===== src/rtl/pcie_rx_st_buffer.sv =====
// pcie_rx_st_buffer
// Receive-side buffer sitting directly behind the Arria 10 PCIe hard IP
// Avalon-ST RX interface. Beats from the hard IP land in a first-word-fall-
// through FIFO that is deep enough to soak up the ready latency. The head of
// the FIFO is presented on a plain valid/ready stream together with the TLP
// header fields decoded from DW0, so the TLP-to-Wishbone logic never has to
// parse the header itself. SOP/EOP framing is checked on the way in and
// dropped beats are counted.
//
// Ports
//   clk_i, rst_i         core clock (coreclkout_hip), synchronous active-high reset
//   rx_st_*_i            Avalon-ST RX beat from the hard IP (data, sop, eop, err,
//                        valid, bar)
//   rx_st_ready_o        registered sink ready back to the hard IP
//   out_data/sop/eop/err head beat of the FIFO
//   out_bar/fmt/type/len header fields of the TLP the head beat belongs to
//   out_4dw_o            fmt[0], 4DW header
//   out_has_data_o       fmt[1], TLP carries payload
//   out_valid_o          FIFO not empty
//   out_ready_i          downstream takes the head beat
//   overflow_o           sticky, a beat arrived with no free entry
//   framing_err_o        sticky, SOP/EOP sequence violated
//   drop_cnt_o           number of dropped beats, saturating
//   clear_i              clears overflow_o, framing_err_o and drop_cnt_o

module pcie_rx_st_buffer #(
  parameter int DEPTH         = 16,
  parameter int READY_LATENCY = 2,
  parameter int DATA_W        = 64
) (
  input  logic              clk_i,
  input  logic              rst_i,
  input  logic [DATA_W-1:0] rx_st_data_i,
  input  logic              rx_st_sop_i,
  input  logic              rx_st_eop_i,
  input  logic              rx_st_err_i,
  input  logic              rx_st_valid_i,
  input  logic [7:0]        rx_st_bar_i,
  output logic              rx_st_ready_o,
  output logic [DATA_W-1:0] out_data_o,
  output logic              out_sop_o,
  output logic              out_eop_o,
  output logic              out_err_o,
  output logic [7:0]        out_bar_o,
  output logic [2:0]        out_fmt_o,
  output logic [4:0]        out_type_o,
  output logic [9:0]        out_len_o,
  output logic              out_4dw_o,
  output logic              out_has_data_o,
  output logic              out_valid_o,
  input  logic              out_ready_i,
  output logic              overflow_o,
  output logic              framing_err_o,
  output logic [15:0]       drop_cnt_o,
  input  logic              clear_i
);

  localparam int AW = $clog2(DEPTH);
  localparam logic [AW:0] FULL_CNT     = (AW+1)'(DEPTH);
  localparam logic [AW:0] READY_THRESH = (AW+1)'(DEPTH - READY_LATENCY - 1);

  typedef enum logic {WR_IDLE, WR_PKT} wr_state_t;

  logic [DATA_W-1:0] mem_data [DEPTH];
  logic [7:0]        mem_bar  [DEPTH];
  logic [DEPTH-1:0]  mem_sop;
  logic [DEPTH-1:0]  mem_eop;
  logic [DEPTH-1:0]  mem_err;

  logic [AW-1:0] wr_ptr;
  logic [AW-1:0] rd_ptr;
  logic [AW:0]   count;
  logic [AW:0]   count_next;

  logic rd_fire;
  logic wr_free;
  logic wr_fire;
  logic drop;
  logic ready_q;

  wr_state_t wr_state;
  logic      overflow_q;
  logic      framing_q;
  logic [15:0] drop_cnt_q;

  logic [2:0] hdr_fmt;
  logic [4:0] hdr_type;
  logic [9:0] hdr_len;
  logic [7:0] hdr_bar;

  logic [DATA_W-1:0] head_data;
  logic              head_sop;

  // A read frees its entry in the same cycle, so a full FIFO can still take
  // a beat while the head is leaving. Beats are written whenever valid,
  // because the hard IP may keep sending for READY_LATENCY cycles.
  assign out_valid_o = (count != '0);
  assign rd_fire     = out_valid_o & out_ready_i;
  assign wr_free     = (count < FULL_CNT) | rd_fire;
  assign wr_fire     = rx_st_valid_i & wr_free;
  assign drop        = rx_st_valid_i & ~wr_free;

  // Occupancy after this edge; ready is derived from it so that the hard IP
  // sees the throttle one cycle earlier than a count-based ready would give.
  always_comb begin
    count_next = count;
    case ({wr_fire, rd_fire})
      2'b10:   count_next = count + 1'b1;
      2'b01:   count_next = count - 1'b1;
      default: count_next = count;
    endcase
  end

  // Entry storage carries no reset; only the pointers and count define
  // which entries are live.
  always_ff @(posedge clk_i) begin
    if (wr_fire) begin
      mem_data[wr_ptr] <= rx_st_data_i;
      mem_bar[wr_ptr]  <= rx_st_bar_i;
      mem_sop[wr_ptr]  <= rx_st_sop_i;
      mem_eop[wr_ptr]  <= rx_st_eop_i;
      mem_err[wr_ptr]  <= rx_st_err_i;
    end
  end

  // Pointers, occupancy and the registered ready. Ready resets high and is
  // masked by rst_i so it reads 0 while reset is held and 1 right after.
  always_ff @(posedge clk_i) begin
    if (rst_i) begin
      wr_ptr  <= '0;
      rd_ptr  <= '0;
      count   <= '0;
      ready_q <= 1'b1;
    end else begin
      if (wr_fire) wr_ptr <= wr_ptr + 1'b1;
      if (rd_fire) rd_ptr <= rd_ptr + 1'b1;
      count   <= count_next;
      ready_q <= (count_next <= READY_THRESH);
    end
  end

  assign rx_st_ready_o = ready_q & ~rst_i;

  // Framing checker. Every valid beat is checked, including ones that end
  // up dropped. A SOP inside a packet is flagged and then restarts framing
  // as a fresh packet. An event in the same cycle as clear_i wins.
  always_ff @(posedge clk_i) begin
    if (rst_i) begin
      wr_state  <= WR_IDLE;
      framing_q <= 1'b0;
    end else begin
      if (clear_i) framing_q <= 1'b0;
      if (rx_st_valid_i) begin
        case (wr_state)
          WR_IDLE: begin
            if (!rx_st_sop_i)      framing_q <= 1'b1;
            else if (!rx_st_eop_i) wr_state  <= WR_PKT;
          end
          WR_PKT: begin
            if (rx_st_sop_i) begin
              framing_q <= 1'b1;
              wr_state  <= rx_st_eop_i ? WR_IDLE : WR_PKT;
            end else if (rx_st_eop_i) begin
              wr_state <= WR_IDLE;
            end
          end
          default: wr_state <= WR_IDLE;
        endcase
      end
    end
  end

  // Overflow flag and saturating drop counter; a drop in the clearing
  // cycle leaves the count at 1 rather than 0.
  always_ff @(posedge clk_i) begin
    if (rst_i) begin
      overflow_q <= 1'b0;
      drop_cnt_q <= '0;
    end else if (clear_i) begin
      overflow_q <= drop;
      drop_cnt_q <= {15'd0, drop};
    end else if (drop) begin
      overflow_q <= 1'b1;
      if (drop_cnt_q != 16'hFFFF) drop_cnt_q <= drop_cnt_q + 16'd1;
    end
  end

  assign overflow_o    = overflow_q;
  assign framing_err_o = framing_q;
  assign drop_cnt_o    = drop_cnt_q;

  // Head entry of the FIFO drives the beat outputs directly.
  assign head_data  = mem_data[rd_ptr];
  assign head_sop   = mem_sop[rd_ptr];
  assign out_data_o = head_data;
  assign out_sop_o  = head_sop;
  assign out_eop_o  = mem_eop[rd_ptr];
  assign out_err_o  = mem_err[rd_ptr];

  // Header of the TLP currently leaving the FIFO, captured when its SOP
  // beat transfers so the later beats of the same TLP show the same fields.
  always_ff @(posedge clk_i) begin
    if (rst_i) begin
      hdr_fmt  <= '0;
      hdr_type <= '0;
      hdr_len  <= '0;
      hdr_bar  <= '0;
    end else if (rd_fire && head_sop) begin
      hdr_fmt  <= head_data[31:29];
      hdr_type <= head_data[28:24];
      hdr_len  <= head_data[9:0];
      hdr_bar  <= mem_bar[rd_ptr];
    end
  end

  // On a SOP head the fields come straight from the entry, otherwise from
  // the captured header, giving zero-latency decode on the first beat.
  assign out_fmt_o      = head_sop ? head_data[31:29]  : hdr_fmt;
  assign out_type_o     = head_sop ? head_data[28:24]  : hdr_type;
  assign out_len_o      = head_sop ? head_data[9:0]    : hdr_len;
  assign out_bar_o      = head_sop ? mem_bar[rd_ptr]   : hdr_bar;
  assign out_4dw_o      = out_fmt_o[0];
  assign out_has_data_o = out_fmt_o[1];

endmodule


===== config.mk =====
export PLATFORM = asap7
export DESIGN_NAME = pcie_rx_st_buffer
export DESIGN_NICKNAME = d
export VERILOG_FILES = /design/src/rtl/pcie_rx_st_buffer.sv
export SDC_FILE = /design/constraint.sdc
export NUM_CORES = 1
export LEC_CHECK = 0
export BUFFER_PORTS_ARGS = -buffer_cell BUFx2_ASAP7_75t_R
export CORE_MARGIN = 2
export CORE_UTILIZATION = 40
export CORNER = BC
export CTS_CLUSTER_DIAMETER = 5
export DETAILED_ROUTE_END_ITERATION = 10
export GPL_TIMING_DRIVEN = 0
export HOLD_SLACK_MARGIN = 12.0
export PLACE_DENSITY = 0.62
export SYNTH_ARGS = -nofsm -noshare
export SYNTH_HDL_FRONTEND = slang
export SYNTH_SLANG_ARGS = --single-unit

===== constraint.sdc =====
# times in ps, capacitances in fF
create_clock -name clk_i -period 440 [get_ports clk_i]
set_input_delay 88 -clock clk_i [delete_from_list [all_inputs] [get_ports clk_i]]
set_output_delay 88 -clock clk_i [all_outputs]
set_load 0.5 [all_outputs]

# Yosys cells after proc, flatten, opt, wreduce, memory -nomap -nowiden
# Memories as Yosys holds them, arrays and structs flattened. A register that Yosys moved wholly into a read port is not among the register bits.
# Cells that the tools add are included.
# W data, S select, Z words.
# word_totals
register_bits,107
ramBits,1152
input_bits,80
output_inout_bits,115
word_cells,82
memories,2
# mem_list
name,words,word_bits,read_ports,rd_ports_with_merged_regs,write_ports,line_no,text
mem_data,16,64,1,1,1,64,logic [DATA_W-1:0] mem_data [DEPTH];
mem_bar,16,8,1,1,1,65,logic [7:0] mem_bar [DEPTH];
# op_classes
add_sub_neg,5
order_cmp,5
n_eq_ne,3
n_mux,35
bitwise,8
n_reduce_logical,8
# ops
cell,n
$bwmux W16,3
$mux W1,17
$add A16 B1 Y16 const B,1
$mux W4,4
$ne A16 B16 Y1 const B,1
$bmux W1 S4,3
$lt A4 B5 Y1 const B,2
$mux W10,1
$pmux W5 S2,1
$add A4 B1 Y4 const B,2
$mux W8,1
$add A5 B1 Y5 const B,1
$le A5 B4 Y1 const B,1
$lt A5 B5 Y1 const B,1
$mux W5,1
$reduce_bool A5 Y1,1
$sub A5 B1 Y5 const B,1
$and A1 B1 Y1,4
$demux W1 S4,1
$ge A4 B1 Y1 const B,1
$pmux W1 S2,2
$reduce_and A2 Y1,2
$reduce_bool A2 Y1,2
$mux W3,1
other kinds (6),9

# Logic depth before layout (Yosys ltp)
# Gate-level depths: netlist (run 1).
# logic_depth
word_depth,7
ltp_mapped,11
depth_no_buf,10

# Least setup slack after synthesis (run 1)
# Ideal clock, no wire load.
# synth_timing
kind,register to output
startpoint,reg rd_ptr[0]
endpoint,out out_len_o[8]
arrival_time_ps,201.7
t_required_ps,352.0
setup_slack_ps,150.3
stages_incl_launch_ff,11
path_buffers,4
path_cell_list,DFFHQNx1 BUFx6f INVx4 BUFx6f AO21x1 OAI22x1 OA21x2 BUFx3 NOR2x1 BUFx4f OA21x2
# synth_between
elab_chain_cells,3
# synth_rtl
element,line_no,text
from (decl),71,logic [AW-1:0] rd_ptr;
from (signal assigned),136,if (rd_fire) rd_ptr <= rd_ptr + 1'b1;
$bmux W1 S4,194,assign head_sop = mem_sop[rd_ptr];
$mux W1 (implied by the code),194,
$mux W10,220,assign out_len_o = head_sop ? head_data[9:0] : hdr_len;
to (decl),47,"output logic [9:0] out_len_o,"
# No other way between the ends. The select of a mux whose other input is x is not followed.

==> results of run 1 <==
-- cells in the mapped netlist (all sizes together), types with 8 or more instances --
library cell / instances
OA21: 91
OR2: 57
XNOR2: 10
AO21: 1366
AOI211: 10
INV: 606
BUF: 613
OA211: 561
OR4: 8
OA33: 48
AND3: 73
AOI21: 16
DFFHQN: 1263
AND2: 40
NOR2: 1211
OR3: 143
OAI21: 54
NAND2: 568
-- routing by layer --
layer | part of all wire | GRT usage | vias to the layer above
M1 | - | - | 23400
M2 | 0.39 | 0.284 | 35500
M3 | 0.47 | 0.241 | 4319
M4 | 0.11 | 0.0348 | 499
M5 | 0.029 | 0.0244 | 9
M6 | 0.00019 | 0 | 2
M7 | 0.0011 | 0.00110 | -
-- critical path: stages, from the launching register on --
cell and delay (ps):
DFFHQNx1 48, BUFx6f 21, BUFx6f 22, BUFx4f 23, NAND2x1 8, OA211x2 26
OA33x2 33, NAND2x2 14, OA21x2 19, AOI21x1 8, BUFx2 15
-- layout make-up --
cell class,count,share of cell area
clock inverters,84,0.0164
plain buffers,613,0.0598
inverters,606,0.0267
well taps,426,0.0125
multi-input cells,4282,0.405
clock buffers,215,0.0845
flip-flops and latches,1263,0.369
repair buffers,339,0.0255
-- worst max path at each step --
stage,endpoint,slack (ps),cells after the start
6_report,out_bar_o[0],-5,10
5_1_grt,out_fmt_o[1],-14,11
4_1_cts,out_bar_o[7],-14,9
3_5_place_dp,out_data_o[61],65,10
3_3_place_gp,out_data_o[60],66,10
2_1_floorplan,out_len_o[8],150,10
-- cells by family (layout without fill, tap and decap cells) --
group	Yosys count	in the layout	share of synthesized area
compound gates	2155	2155	0.252
xor+xnor	12	12	0.00228
buf+inv	1219	1857	0.0932
simple gates	2114	2114	0.219
flops	1263	1263	0.433
fa+ha+maj	1	1	0.000240
-- metrics by stage --
stage	util	instance area (sq um)	total power, uW
after floorplan	-	851	10500
after global placement	0.415	877	11700
after detailed placement	0.415	877	11700
after CTS	0.470	993	20200
after global routing	0.472	997	20700
final	0.472	997	20300
-- report_power, final --
part / switching [uW] / internal, uW
combinational: 2520 / 3010
sequential: 581 / 5730
clock: 2470 / 5960
-- flip-flops by register name, indices dropped and copies added (netlist names), 8 cells and up, named ones only --
signal	count
mem_sop	16
mem_data	1024
drop_cnt_o	16
mem_bar	128
hdr_bar	8
hdr_len	10
mem_err	16
mem_eop	16
-- timing repair --
item / in CTS / in global routing
pin swaps: 4 / 9
endpoints found under the hold margin: 451 / 0
endpoints found under the setup margin: 92 / 74
hold buffers: 137 / 0
setup buffers: 4 / 3
resized for setup: 213 / 95
gates cloned: 0 / 4
==> reports/results.txt, run 1 <==
chip width: 50.1 um
Crit Reg-Reg Startpoint: count[4]
Core Box Area: 2110 sq um
most common cell after layout, fill and taps aside: DFFHQNx1
dpl ws: 64.8 ps
IO Port Bufs: 191
Pre-antenna DRT Iters: 5
ANT nets after route: 0
status: finished with violations
Reg2Reg Depth: 9
Setup Crit Path Kind: reg2out
GRT Residual Overflow: 0
CTS Sinks: 1,263
DR WL M3: 12,300 um
Setup TNS Final: -18.0 ps
clock period minus worst slack: 445 ps
Crit Reg-Reg Endpoint: mem_data[13][60]
R2R Setup Slk: 154 ps
most frequent cells in the layout: 1,261 x DFFHQNx1, 1,209 x NOR2x1, 1,202 x AO21x1, 638 x BUFx2, 598 x INVx1
nets@finish: 7,348
static leakage: 0.704 uW
crit path max fanout: 10
top area cells in the synthesized netlist: DFFHQNx1 43%, AO21x1 13%, NOR2x1 12%, OA211x2 7.7%, NAND2x1 5.8%
largest area contributor in the netlist: DFFHQNx1
max frequency: 2250 MHz
pwr/cell area: 20,300 nW/um^2
Hold Crit Class: in2reg
Max Slew Vio Count: 0
post-placement cell count: 7,381
Diodes inserted: 0
share of post-route cells with drive strength above 1: 0.304
CTS Buffer Depth: 3
fraction of synthesized cell area taken by the top area cell type: 0.433
Worst Tran Pin Value: 114 ps
Initial DRC Count: 1,666
Post-DP HPWL: 18,700 um
Initial Util: 0.402
setup ws final: -4.61 ps
Hold EP: mem_data[11][59]
Rows: 170
cts bufs inserted: 162
WHS: 26.3 ps
Post-synth ARST share: 0
FILL cells: 10,400
Root Driver: BUFx16f
hold_sp: rx_st_data_i[59]
RD Place Congestion: 0.607
vias per cell: 8.14
Hold Fails Final Rpt: 0
DRT M2 WL: 10,000 um
Total Routed Length: 26,000 um
Reg area: 368 sq um
#FFs+latches synth: 1,263
DIE HEIGHT: 50.1 um
CTS tree: built
# DRC: 0
Die ar.: 2510 sq um
vias in the first global route: 55,300
I/O Pins: 195
slew margin rel.: 0.643
WL/cell: 3.32 um
Synth Net Count: 6,845
Clk pin slew, worst setup/hold paths: 12 ps
Finish-stage setup viols: 11
Post-Syn Area: 851 sq um
max-cap viol count: 0
failing checks: negative setup slack
Total GRT Usage: 0.120
level count of the clock H-tree: 4
WP data required: 352 ps
Yosys warnings: 1
later-pin clock latency in the skew report: 95 ps
area of the multi-input gates: 404 sq um
final worst-path cycle share: 1.01
Most used DFF post-synth: DFFHQNx1
sequential-to-total area share from yosys stat: 0.433
Critical Path End Type: output port
worst clock skew: 12.1 ps
unrepaired setup endpoints after global routing: true
Worst setup SP type: register
via count: 63,700
post-synth cell types: 38
Syn Area/Cell: 0.126 sq um
critical path arrival: 357 ps
WHS Path Cells: 3
Post-Layout Cell Count: 7,828
M4 wire length: 2860 um
largest net degree at the start of global routing: 17
first-pass GRT wire length: 36,100 um
Cells after Synth: 6,764
VDD IR max: 8.21 mV
Layout area overhead: 17.2%
(Power assumes the default switching activity.)
==> run 2, diff against run 1 <==
==> constraint.sdc (replaced) <==
# times in ps, capacitances in fF
create_clock -name clk_i -period 440 [get_ports clk_i]
set_input_delay 22 -clock clk_i [delete_from_list [all_inputs] [get_ports clk_i]]
set_output_delay 22 -clock clk_i [all_outputs]
set_load 0.5 [all_outputs]
==> run 2 against run 1 <==
  * The run now ends clean
  * Via count increased by 3.8%
  * Total power decreased by 0.48%
  * Utilization increased by 1.5 points
  * Final cell count increased by 6.9%
  * Count of clock-buffer cells in the layout unchanged
  * Die area unchanged
  * Critical path depth unchanged
==> reports/results.txt, run 2 (synthesis results as in run 1) <==
Initial DRC Count: 1,654
# DRC: 0
Post-Layout Cell Count: 8,368
largest registers: mem_data x1024, mem_bar x128
later-pin clock latency in the skew report: 98 ps
Diodes inserted: 0
IO Port Bufs: 191
vias per cell: 7.91
max-cap viol count: 0
register with the most flip-flops: mem_data
Crit path top cell by count: BUFx2
Max Slew Vio Count: 0
GRT M2 Usage: 0.286
max frequency: 2400 MHz
cts bufs inserted: 162
max FFs per register: 1,024
instance area at placement: 877 sq um
Psw: 5560 uW
DIE HEIGHT: 50.1 um
clock group share of total power: 0.418
Hold Crit Class: in2reg
hold_sp: rx_st_data_i[59]
Hold Fails Final Rpt: 0
Rows: 170
slowest stage cell, crit path: DFFHQNx1
CTS Buffer Depth: 3
Power Internal: 14,600 uW
WHS Path Cells: 8
Pre-antenna DRT Iters: 6
post-route cell area: 1030 sq um
static leakage: 0.717 uW
status: finished, final reports clean
WP data required: 418 ps
R2R Setup Slk: 128 ps
CTS Sinks: 1,263
chip width: 50.1 um
largest net degree at the start of global routing: 17
Layout area overhead: 20.8%
Setup TNS Final: 0 ps
Core Box Area: 2110 sq um
VDD IR max: 7.95 mV
Finish-stage setup viols: 0
Critical Path End Type: output port
I/O Pins: 195
CTS tree: built
busiest grt layer: M2
worst clock skew: 11.9 ps
critical path's largest stage delay: 47 ps
Root Driver: BUFx16f
via count: 66,200
Setup Crit Path Kind: reg2out
level count of the clock H-tree: 4
crit path max fanout: 10
worst-path cell chain: BUFx6f, INVx1, BUFx2, BUFx2, BUFx2, OAI21x1, AO21x1, AO21x1, AO21x1, BUFx2
most frequent cells in the layout: 1,326 x BUFx2, 1,263 x DFFHQNx1, 1,216 x AO21x1, 1,210 x NOR2x1, 603 x INVx1
Worst setup SP type: register
share of post-route cells with drive strength above 1: 0.347
Worst Tran Pin Value: 120 ps
Hold EP: mem_data[11][59]
Total Routed Length: 26,300 um
nets@finish: 7,888
switch share: 0.276
GRT Residual Overflow: 0
critical path arrival: 395 ps
dpl ws: 131 ps
Reg2Reg Depth: 12
RD Place Congestion: 0.607
WL/cell: 3.14 um
ANT nets after route: 0
vias in the first global route: 58,100
Total GRT Usage: 0.122
Crit Reg-Reg Endpoint: mem_data[13][55]
GR M4 Demand/Resource: 0.0348
Post-DP HPWL: 18,700 um
Flop pwr share: 0.313
Die ar.: 2510 sq um
slew margin rel.: 0.624
Initial Util: 0.402
most common cell after layout, fill and taps aside: BUFx2
pwr/cell area: 19,600 nW/um^2
Clk pin slew, worst setup/hold paths: 12 ps
Crit Reg-Reg Startpoint: count[4]
PostCTS Resize Cnt: 0
Comb pwr share: 0.269
setup ws final: 23.0 ps
GR Util M3: 0.247
unrepaired setup endpoints after global routing: false
final worst-path cycle share: 0.948
clock period minus worst slack: 417 ps
post-placement cell count: 7,381
first-pass GRT wire length: 36,900 um
FILL cells: 10,700
Tot Pwr: 20,200 uW
-- run 2: changes by cell type in the layout (fill, tap and decap cells not counted), moves of 4 or more --
cell | previous run | this run
INVx1 | 598 | 603
INVx2 | 6 | 2
BUFx3 | 200 | 124
NAND2x1 | 559 | 568
BUFx2 | 638 | 1326
NAND2x2 | 9 | 0
BUFx6f | 45 | 13
AO21x1 | 1202 | 1216
BUFx4f | 46 | 23
AO21x2 | 164 | 150
BUFx12f | 42 | 25
-- run 2: critical path: cells and delay by family (launching register included) --
kind	cells	cell delay, ps
compound gates	4	63
flops	1	47
buf+inv	6	154
-- run 2: repair_timing --
action,in CTS,in global routing
hold buffers,688,0
endpoints found under the hold margin,1263,0
setup buffers,0,0
-- run 2: worst max path at each step --
stage	from	to	slack [ps]	cells after the start
floorplan	count[2]	ready_q	181	10
global placement	register	out_data_o[60]	132	10
detailed placement	register	out_data_o[61]	131	10
CTS	register	out_data_o[61]	13	10
global route	register	out_data_o[60]	8	10
finish	register	out_data_o[60]	23	10
-- run 2: through the flow --
step	utilization	hold slack, ps
CTS	0.486	12.1
floorplan	-	25.6
global route	0.486	19.2
finish	0.486	22.5
detailed placement	0.415	35.7
global placement	0.415	35.6
-- run 2: cell type report --
type / instances / area (sq um) / share of cell area
clock inverter: 84 / 16.3 / 0.0159
clock buffer: 215 / 84.2 / 0.0819
inverter: 606 / 26.6 / 0.0259
timing repair buffer: 879 / 64.1 / 0.0623
sequential: 1263 / 368 / 0.358
multi-input combinational: 4282 / 403 / 0.392
buffer: 613 / 52.7 / 0.0513
tap: 426 / 12.4 / 0.0121
-- run 2: power by group through the flow --
stage          Combinational (uW)  Clock (uW)  Sequential (uW)
2_1_floorplan                4160           0             6390
3_3_place_gp                 5230           0             6430
3_5_place_dp                 5250           0             6430
4_1_cts                      5400        8450             6310
5_1_grt                      5630        8630             6340
6_report                     5430        8430             6310
-- run 2: metal layers --
metal	wire length [um]	vias to the layer above
M6	9	2
M5	724	8
M1	-	24400
M2	10100	36800
M3	12500	4392
M4	2870	488
M7	28	-
==> run 3, diff against run 2 <==
--- a/config.mk
+++ b/config.mk
@@ -13,7 +13,7 @@
 export DETAILED_ROUTE_END_ITERATION = 10
 export GPL_TIMING_DRIVEN = 0
 export HOLD_SLACK_MARGIN = 12.0
-export PLACE_DENSITY = 0.62
+export PLACE_DENSITY = 0.67
 export SYNTH_ARGS = -nofsm -noshare
 export SYNTH_HDL_FRONTEND = slang
 export SYNTH_SLANG_ARGS = --single-unit
==> run 3 against run 2 <==
  * Utilization is 0.65 points lower
  * Critical endpoint is now out_data_o[61]
  * Sequential cell count stayed put
  * Final cell count is 0.68% lower
  * Highest routed layer is now M6
==> reports/results.txt, run 3 (synthesis results as in run 1) <==
WL/cell: 3.11 um
IO Port Bufs: 191
Clk pin slew, worst setup/hold paths: 11 ps
worst clock skew: 18.4 ps
most frequent cells in the layout: 1,295 x BUFx2, 1,263 x DFFHQNx1, 1,216 x AO21x1, 1,210 x NOR2x1, 603 x INVx1
Crit Reg-Reg Startpoint: count[4]
Reg2Reg Depth: 11
ANT nets after route: 0
Post-DP HPWL: 18,400 um
GRT Residual Overflow: 0
Hold EP: mem_data[15][52]
static leakage: 0.704 uW
Total Routed Length: 25,800 um
M4 wire length: 3370 um
critical path arrival: 396 ps
Setup TNS Final: 0 ps
share of post-route cells with drive strength above 1: 0.343
crit path max fanout: 10
max FFs per register: 1,024
later-pin clock latency in the skew report: 96 ps
max frequency: 2390 MHz
setup ws final: 21.9 ps
Hold Fails Final Rpt: 0
unrepaired setup endpoints after global routing: false
Die ar.: 2510 sq um
WHS Path Cells: 8
first-pass GRT wire length: 36,400 um
I/O Pins: 195
DRT M2 WL: 9490 um
hold_sp: rx_st_data_i[52]
max-cap viol count: 0
pwr/cell area: 19,200 nW/um^2
Finish-stage setup viols: 0
most common cell after layout, fill and taps aside: BUFx2
Layout area overhead: 19.2%
vias per cell: 7.98
Setup Crit Path Kind: reg2out
via count: 66,300
Crit Reg-Reg Endpoint: mem_data[15][60]
level count of the clock H-tree: 4
register with the most flip-flops: mem_data
final worst-path cycle share: 0.950
# DRC: 0
largest net degree at the start of global routing: 17
R2R Setup Slk: 130 ps
VDD IR max: 7.90 mV
slew margin rel.: 0.632
chip width: 50.1 um
CTS Buffer Depth: 3
Worst Tran Pin Value: 118 ps
Hold Crit Class: in2reg
Max Slew Vio Count: 0
largest registers: mem_data x1024, mem_bar x128
Tot Pwr: 19,400 uW
DR WL M3: 12,300 um
# Post-CTS Setup Buffers: 0
CTS tree: built
Total GRT Usage: 0.120
nets@finish: 7,840
Rows: 170
status: finished, final reports clean
Diodes inserted: 0
Pre-antenna DRT Iters: 7
dpl ws: 129 ps
WP data required: 418 ps
clock period minus worst slack: 418 ps
vias in the first global route: 58,000
Core Box Area: 2110 sq um
Root Driver: BUFx16f
Initial DRC Count: 1,505
RD Place Congestion: 0.607
CTS Sinks: 1,263
Initial Util: 0.402
cts bufs inserted: 149
Critical Path End Type: output port
Worst setup SP type: register
DIE HEIGHT: 50.1 um
==> run 3: changes by cell type in the layout (fill, tap and decap cells not counted), sizes merged <==
cell / change
CKINVDC: -10
BUF: -49
INV: +2
==> run 3: what timing repair did <==
action                    in CTS  in global routing
hold endpoints to repair    1263                  0
resized for setup              0                  0
hold buffers                 653                  0
==> run 3: power by group <==
part           switching [uW]  internal (uW)
Clock                    2320           5380
Combinational            2500           2930
Sequential                581           5730
Total                    5400          14000
==> run 3: cell type report <==
cell class | count | area (sq um)
Inverter | 606 | 26.6
Tap cell | 426 | 12.4
Clock inverter | 76 | 12.9
Multi-Input combinational cell | 4282 | 403
Fill cell | 10500 | 1100
Timing Repair Buffer | 844 | 61.5
Buffer | 613 | 52.7
Clock buffer | 201 | 76.5
Sequential cell | 1263 | 368
==> run 3: layer usage <==
layer,up-vias,track usage,part of all wire
M7,-,0,0
M3,4792,0.243,0.48
M5,4,0.0215,0.025
M4,460,0.0374,0.13
M6,0,0,0.000077
M1,24300,-,-
M2,36700,0.280,0.37
==> run 3: critical path, cell delays in order (launching register included) <==
cell and delay, ps:
DFFHQNx1 46, BUFx6f 22, INVx1 12, BUFx2 36
BUFx2 36, BUFx2 34, OAI21x1 13, AO21x1 17
AO21x1 16, AO21x1 17, BUFx2 15
==> run 3: how the worst max path moves through the flow <==
stage	from	to	slack [ps]	depth (start not counted)
after floorplan	count[2]	ready_q	181	10
after global placement	register	out_data_o[60]	129	10
after detailed placement	register	out_data_o[56]	129	10
after CTS	register	out_data_o[56]	6	10
after global routing	register	out_data_o[56]	11	10
final	register	out_data_o[61]	22	10
==> run 3: stage by stage <==
step,cells,cell area (sq um),util,hold slack [ps]
final,8311,1010,0.480,18.0
after global routing,8311,1010,0.480,14.8
after CTS,8311,1010,0.480,12.0
after detailed placement,7381,877,0.415,35.7
after global placement,7381,877,0.415,35.6
after floorplan,6764,851,-,25.6
